<file path="src/rtl/wb_display_pkg.sv">
`default_nettype none
// ============================================================================
// Package     : wb_display_pkg
// Description : Shared types and constants for the wall-clock display
//               scheduler and its pixel datapath.
// Revision    : 1.0 - initial release
// ============================================================================
package wb_display_pkg;

    // Scheduler sequencing states
    typedef enum logic [2:0] {
        IDLE       = 3'd0,
        CAPTURE    = 3'd1,
        BUILD      = 3'd2,
        WAIT_READY = 3'd3,
        COMMIT     = 3'd4
    } state_e;

    localparam int PIXEL_W = 24;
    localparam int DIGIT_W = 4;

    localparam logic PAGE_HM = 1'b0;
    localparam logic PAGE_MS = 1'b1;

endpackage
`default_nettype wire

</file>
<file path="src/rtl/pixel_scale.sv">
`default_nettype none
// ============================================================================
// Module      : pixel_scale
// Description : Combinational GRB colour scaler. Each 8-bit channel is
//               multiplied by an 8-bit scale and the top byte of the 16-bit
//               product is kept, so a scale of 0 is always dark.
// Revision    : 1.0 - initial release
// ============================================================================
module pixel_scale
    import wb_display_pkg::*;
(
    input  logic [PIXEL_W-1:0] color_i,
    input  logic [7:0]         scale_i,
    output logic [PIXEL_W-1:0] color_o
);

    for (genvar ch = 0; ch < 3; ch++) begin : g_chan
        assign color_o[8*ch +: 8] =
            8'((16'(color_i[8*ch +: 8]) * 16'(scale_i)) >> 8);
    end

endmodule
`default_nettype wire

</file>
<file path="src/rtl/display_scheduler.sv">
`default_nettype none
// ============================================================================
// Module      : display_scheduler
// Description : Once per 1 Hz tick, captures the BCD time, picks the HH:MM or
//               MM:SS page, renders one pixel per cycle into a shadow frame
//               and hands it to the WS2812 driver atomically while the driver
//               is between frames.
// Revision    : 1.0 - initial release
// ============================================================================
module display_scheduler
    import wb_display_pkg::*;
#(
    parameter int          NUM_LEDS    = 16,
    parameter int          SHOW_DIGITS = 4,
    parameter int          PAGE_TICKS  = 5,
    parameter logic [23:0] COLOR_HM    = 24'hFF_FF_FF,
    parameter logic [23:0] COLOR_MS    = 24'h00_FF_FF
)
(
    input  logic                        hwclk,
    input  logic                        reset,
    input  logic                        tick_1hz,
    input  logic [23:0]                 time_bcd,
    input  logic                        page_hold,
    input  logic [7:0]                  brightness,
    input  logic                        frame_ready,
    output logic [PIXEL_W*NUM_LEDS-1:0] packed_rgb_data,
    output logic                        frame_update,
    output logic                        page,
    output logic                        busy
);

    localparam int IDX_W    = (NUM_LEDS > 1) ? $clog2(NUM_LEDS) : 1;
    localparam int DIG_BITS = SHOW_DIGITS * DIGIT_W;

    state_e                      state_q, state_d;
    logic                        pending_q;
    logic [7:0]                  count_q;
    logic                        page_q;
    logic [DIG_BITS-1:0]         digits_q;
    logic [PIXEL_W-1:0]          color_q;
    logic [7:0]                  bright_q;
    logic [IDX_W-1:0]            idx_q;
    logic [PIXEL_W*NUM_LEDS-1:0] shadow_q;
    logic [PIXEL_W*NUM_LEDS-1:0] packed_q;
    logic                        frame_update_q;

    logic                        w_start;
    logic                        w_capture;
    logic                        w_build;
    logic                        w_commit;
    logic                        w_page_next;
    logic [7:0]                  w_count_next;
    logic [DIG_BITS-1:0]         w_digits;
    logic [PIXEL_W-1:0]          w_color_sel;
    logic [PIXEL_W-1:0]          w_scaled;
    logic [PIXEL_W-1:0]          w_pixel;

    // State register
    always_ff @(posedge hwclk) begin
        if (reset) state_q <= IDLE;
        else       state_q <= state_d;
    end

    // Next-state logic: capture, build NUM_LEDS pixels, wait for the driver, commit
    always_comb begin
        state_d = state_q;
        case (state_q)
            IDLE:       if (tick_1hz || pending_q)              state_d = CAPTURE;
            CAPTURE:                                            state_d = BUILD;
            BUILD:      if (idx_q == IDX_W'(NUM_LEDS - 1))      state_d = WAIT_READY;
            WAIT_READY: if (frame_ready)                        state_d = COMMIT;
            COMMIT:                                             state_d = IDLE;
            default:                                            state_d = IDLE;
        endcase
    end

    // State-decoded strobes and status
    always_comb begin
        busy      = (state_q != IDLE);
        w_start   = (state_q == IDLE) && (tick_1hz || pending_q);
        w_capture = (state_q == CAPTURE);
        w_build   = (state_q == BUILD);
        w_commit  = (state_q == COMMIT);
    end

    // Paging decision and page-dependent digit/colour selection for the capture
    always_comb begin
        if (page_hold) begin
            w_page_next  = page_q;
            w_count_next = 8'd0;
        end else if (count_q == 8'(PAGE_TICKS - 1)) begin
            w_page_next  = ~page_q;
            w_count_next = 8'd0;
        end else begin
            w_page_next  = page_q;
            w_count_next = count_q + 8'd1;
        end
        w_digits    = (w_page_next == PAGE_HM) ? time_bcd[23 -: DIG_BITS]
                                               : time_bcd[DIG_BITS-1:0];
        w_color_sel = (w_page_next == PAGE_HM) ? COLOR_HM : COLOR_MS;
    end

    // Brightness is fixed for the whole frame, so one scaler serves every pixel
    pixel_scale u_pixel_scale (
        .color_i (color_q),
        .scale_i (bright_q),
        .color_o (w_scaled)
    );

    // Pixel k mirrors bit k of the captured digit word
    always_comb begin
        w_pixel = digits_q[idx_q] ? w_scaled : '0;
    end

    // Datapath: tick merging, capture, shadow build and atomic commit
    always_ff @(posedge hwclk) begin
        if (reset) begin
            pending_q      <= 1'b0;
            count_q        <= 8'd0;
            page_q         <= PAGE_HM;
            digits_q       <= '0;
            color_q        <= '0;
            bright_q       <= 8'd0;
            idx_q          <= '0;
            shadow_q       <= '0;
            packed_q       <= '0;
            frame_update_q <= 1'b0;
        end else begin
            if (w_start)
                pending_q <= 1'b0;
            else if (tick_1hz && (state_q != IDLE))
                pending_q <= 1'b1;

            if (w_capture) begin
                digits_q <= w_digits;
                color_q  <= w_color_sel;
                bright_q <= brightness;
                page_q   <= w_page_next;
                count_q  <= w_count_next;
                idx_q    <= '0;
            end

            if (w_build) begin
                shadow_q[idx_q*PIXEL_W +: PIXEL_W] <= w_pixel;
                idx_q                              <= idx_q + 1'b1;
            end

            frame_update_q <= w_commit;
            if (w_commit)
                packed_q <= shadow_q;
        end
    end

    assign packed_rgb_data = packed_q;
    assign frame_update    = frame_update_q;
    assign page            = page_q;

endmodule
`default_nettype wire

</file>
<file path="config.mk">
export PLATFORM = ihp-sg13g2
export DESIGN_NAME = display_scheduler
export DESIGN_NICKNAME = d
export VERILOG_FILES = /design/src/rtl/wb_display_pkg.sv /design/src/rtl/pixel_scale.sv /design/src/rtl/display_scheduler.sv
export SDC_FILE = /design/constraint.sdc
export NUM_CORES = 2
export LEC_CHECK = 0
export BUFFER_PORTS_ARGS = -buffer_cell sg13g2_buf_2
export CORE_MARGIN = 24
export CORE_UTILIZATION = 55
export DETAILED_ROUTE_END_ITERATION = 6
export GPL_TIMING_DRIVEN = 0
export PLACE_DENSITY = 0.73
export RECOVER_POWER = 100
export SYNTH_ARGS = -nofsm -noshare
export SYNTH_HDL_FRONTEND = slang
export SYNTH_HIERARCHICAL = 1
export SYNTH_SLANG_ARGS = --single-unit
</file>
<file path="constraint.sdc">
create_clock -name hwclk -period 4.8 [get_ports hwclk]
set_input_delay 0.96 -clock hwclk [delete_from_list [all_inputs] [get_ports hwclk]]
set_output_delay 0.96 -clock hwclk [all_outputs]
set_load 0.02 [all_outputs]
</file>
==> out/summary.md <==
The run finished, with violations left. The checks that failed: fanout limit. The routed via count divided by cell count is 6.14, and the clock latency reported for the late side of the worst-skew pair is 360 ps. Across all register-to-register paths, the minimum setup slack is 200 ps. Summing all non-filler instances in the final layout gives an area of 97700 um^2.

The share of cell area taken by muxes after synthesis was 0.746%; the number of different library cells in the post-synthesis netlist was 42. The final clock period utilization by the worst path came out at 95.9%. At the end of the flow, the number of nets in the layout was 6979. The worst hold path passes through 2 cells.

The count of final max-slew check failures was 0; the cell depth of the worst flop-to-flop path was 29. After legalization and detailed placement, the total HPWL measured 187 mm. Clock skew on the completed layout was measured at 16.4 ps. The most critical setup path has its startpoint at color_q[15]$_SDFFE_PP0P_.

The synthesized netlist devotes 4.40% of its cell area to XOR and XNOR gates. After floorplanning, the core was sized to cover 144000 um^2. The max-cap check violation count was 0; the final weighted congestion in routability-driven placement was 0.584. The final layout contains routed wiring with a total length of 228 mm.

The post-synthesis simple-gate area fraction is 23.1%. Adding up every negative setup slack in the final design gives 0 ps. Based on the critical path, the design can be clocked at up to 217 MHz. STA puts the critical path data required time at 5030 ps. The worst setup path is launched from a flip-flop. The most used flip-flop cell after synthesis is sg13g2_dfrbpq_1. Critical path's slowest cell: sg13g2_xor2_1.

In the routed design, unresolved DRC markers number 0. Summing the areas of all compound-gate instances in the mapped netlist gives 15.0% of the synthesized area. The number of global-route vias before repair came out at 40700. The buffer type at the clock tree root is sg13g2_buf_16. Counting tap cells, the placed design contains a total of 6791 instances. The post-route netlist has 7.70% of its cells at a drive strength greater than 1. The worst path in the final design needs a cycle of 4600 ps, including I/O delays and setup.

The classification of the worst setup path was reg -> reg. Synthesis produced 5199 cells. The cell area power density was 186 nW/um^2.

In this run the critical register-to-register path is launched from color_q[15]$_SDFFE_PP0P_. The maximum resistive drop on vdd was 6.83 mV. Register bit count reported by yosys: 812.

On the worst path, the slowest cell contributes a delay of 260 ps. The pre-CTS setup slack was -848 ps; the number of max-fanout violations in the final report was 1. The first TritonRoute pass finished after 5 iterations. The total power came out at 18.2 mW. At the pin with the least slew margin, the transition time is 669 ps.

For this floorplan the total number of well-tap instances is 0. The average instance area after synthesis works out to 15.3 um^2. The startpoint of the worst hold path is shadow_q[331]$_SDFFE_PP0P_. The tools report the kind of end point of the critical path as a flip-flop. The initial antenna violation count came out at 3. The worst hold path belongs to the class reg -> reg. For this design the top-level I/O count stands at 424.

After detailed routing, the average wire length per cell comes to 32.8 um. Worst flop-to-flop path endpoint: shadow_q[294]$_SDFFE_PP0P_. The dominant combinational cell family by area after synthesis is simple AND/OR/NAND/NOR gates. The starting density of the core is 55.4%. The clock drives 812 sinks. The hold violation total from the final report was 0.

After floorplanning, the core was divided into 100 placement rows. Entering global routing, the biggest net connects 17 pins. Endpoint with the worst hold slack: shadow_q[331]$_SDFFE_PP0P_. For this block, the initial DRC count from the detailed router was 3246.

After synthesis, flip-flops and latches occupy 49.9% of the total area. In this run the horizontal extent of the chip is 429 um. After the flow finishes, the layout carries non-filler instances totaling 6951. For the total inserted antenna cells, the log shows 0. Once layout is complete, the utilization of the core stands at 67.9%.

The run gives 92100 um^2 as the placed standard-cell area. The clock edge transition at the registers on the reported setup and hold paths was 30 ps; the die outline height was 429 um. TritonCTS built the clock tree. For the worst relative slew slack, the log shows 73.3%. By instance count, the cell type seen most on the critical path is sg13g2_xnor2_1. For the worst setup path, the data arrival time is 4830 ps.

The detail route stage leaves a number of antenna-violating nets equal to 0. The final-report setup violation count was 0; the via count was 42700. Of all nets on the critical path, the largest fanout is 8. The logs give 4 for the H-tree depth and 79800 um^2 for the cell area after synthesis. The number of warnings issued by yosys came out at 4.

The clock passes through at most 3 buffers. During placement, the flow inserted port buffers numbering 422. The number of buffers inserted during clock tree synthesis is 119, and the post-synthesis to final-layout area growth is 22.5%.

The run gives 323 mm as the wire length of the first global-routing pass. Global routing consumed, over all layers together, 15.6% of the routing resources. The remaining global-route overflow was 0. The logs give 196 ps for the post-layout worst setup margin and 281 ps for the worst hold slack across all endpoints.

The die covers 184000 um^2. In this run the static leakage power is 3360 nW.
critical path, delay by kind of cell, from the launching register on:
kind | cells | cell delay, ps
xor gates and xnor gates | 5 | 870
AOI/OAI and AO/OA | 8 | 1140
and+or+nand+nor | 8 | 990
muxes | 1 | 160
DFF | 1 | 230
buffers and inverters | 7 | 1090
worst max-delay path by stage:
stage | end | slack (ps) | cells past startpoint
finish | shadow_q[294]$_SDFFE_PP0P_ | 200 | 29
global route | shadow_q[294]$_SDFFE_PP0P_ | -30 | 29
CTS | shadow_q[197]$_SDFFE_PP0P_ | 0.9 | 33
detailed placement | shadow_q[380]$_SDFFE_PP0P_ | -850 | 29
global placement | shadow_q[380]$_SDFFE_PP0P_ | -420 | 26
floorplan | shadow_q[70]$_SDFFE_PP0P_ | 930 | 29
report_power, final:
group | internal, mW | switching (mW)
Sequential | 9.30 | 0.0587
Clock | 3.90 | 2.04
Combinational | 0.981 | 1.91
Total | 14.2 | 4.01
synthesized netlist by cell type (11+ instances only):
library cell	instances	area share [%]
sg13g2_nor2b_1	74	0.84
sg13g2_a21o_1	61	0.97
sg13g2_a21oi_1	557	6.3
sg13g2_or3_1	11	0.18
sg13g2_a221oi_1	27	0.49
sg13g2_inv_1	37	0.25
sg13g2_buf_4	42	0.76
sg13g2_a22oi_1	77	1.0
sg13g2_nand3b_1	17	0.27
sg13g2_nand2_1	1378	13
sg13g2_and2_1	94	1.1
sg13g2_xnor2_1	177	3.2
sg13g2_buf_1	253	2.3
sg13g2_and3_1	14	0.22
sg13g2_nor2_1	177	1.6
sg13g2_nor3_1	79	0.90
sg13g2_o21ai_1	543	6.2
sg13g2_nand3_1	245	2.8
sg13g2_buf_8	37	1.1
sg13g2_nand2b_1	76	0.86
sg13g2_dfrbpq_1	812	50
sg13g2_mux2_1	23	0.52
sg13g2_nor4_1	18	0.25
sg13g2_nand4_1	34	0.46
sg13g2_or2_1	39	0.44
sg13g2_buf_2	174	2.0
sg13g2_xor2_1	65	1.2
layout make-up:
type                    count  area [um^2]
fillers                  7337        46100
flip-flops and latches    812        39800
multi-input cells        3833        34600
repair buffers            813         6110
tie cells                 812         5890
clock buffers             129         5850
plain buffers             511         5240
inverters                  40          223
clock inverters             1         10.9
cells by family after synthesis:
family | Yosys count
XOR/XNOR | 242
AND/OR/NAND/NOR | 2294
buffers and inverters | 553
flip-flops | 812
multiplexers | 31
AO/OA/AOI/OAI | 1266
other | 1
registers in the layout (all words and copies together), names as in the netlist:
register / cells
packed_rgb_data: 384
shadow_q: 384
digits_q: 16
bright_q: 8
count_q: 8
idx_q: 4
state_q: 3
color_q: 2
frame_update: 1
page: 1
pending_q: 1
routing by layer:
layer	vias to the layer above	GRT usage (%)	wire length, um
Metal3	2012	24.6	98800
Metal1	20700	-	-
Metal2	19800	36.7	108000
Metal4	126	1.98	19500
Metal5	-	0.302	2080
repair_timing:
item	in CTS	in global routing
cloned	0	0
hold buffers	0	0
gates resized for setup	27	63
setup buffers	13	21
pin swaps	8	13
endpoints found under the setup margin	228	228
cell usage in the layout (no fill, tap or decap), types with 41 or more instances in the layout:
master	Yosys	final
sg13g2_nor2b_1	74	69
sg13g2_buf_2	174	240
sg13g2_buf_4	42	51
sg13g2_nand2_1	1378	1365
sg13g2_o21ai_1	543	543
sg13g2_nand3_1	245	245
sg13g2_a22oi_1	77	77
sg13g2_nor3_1	79	79
sg13g2_buf_1	253	985
sg13g2_xnor2_1	177	177
sg13g2_tiehi	1	812
sg13g2_nand2b_1	76	76
sg13g2_nor2_1	177	177
sg13g2_dfrbpq_1	812	809
sg13g2_a21o_1	61	56
sg13g2_and2_1	94	93
sg13g2_xor2_1	65	65
sg13g2_buf_8	37	41
sg13g2_a21oi_1	557	555
sg13g2_buf_16	7	136
No activity file was read; power rests on OpenSTA's default activity.
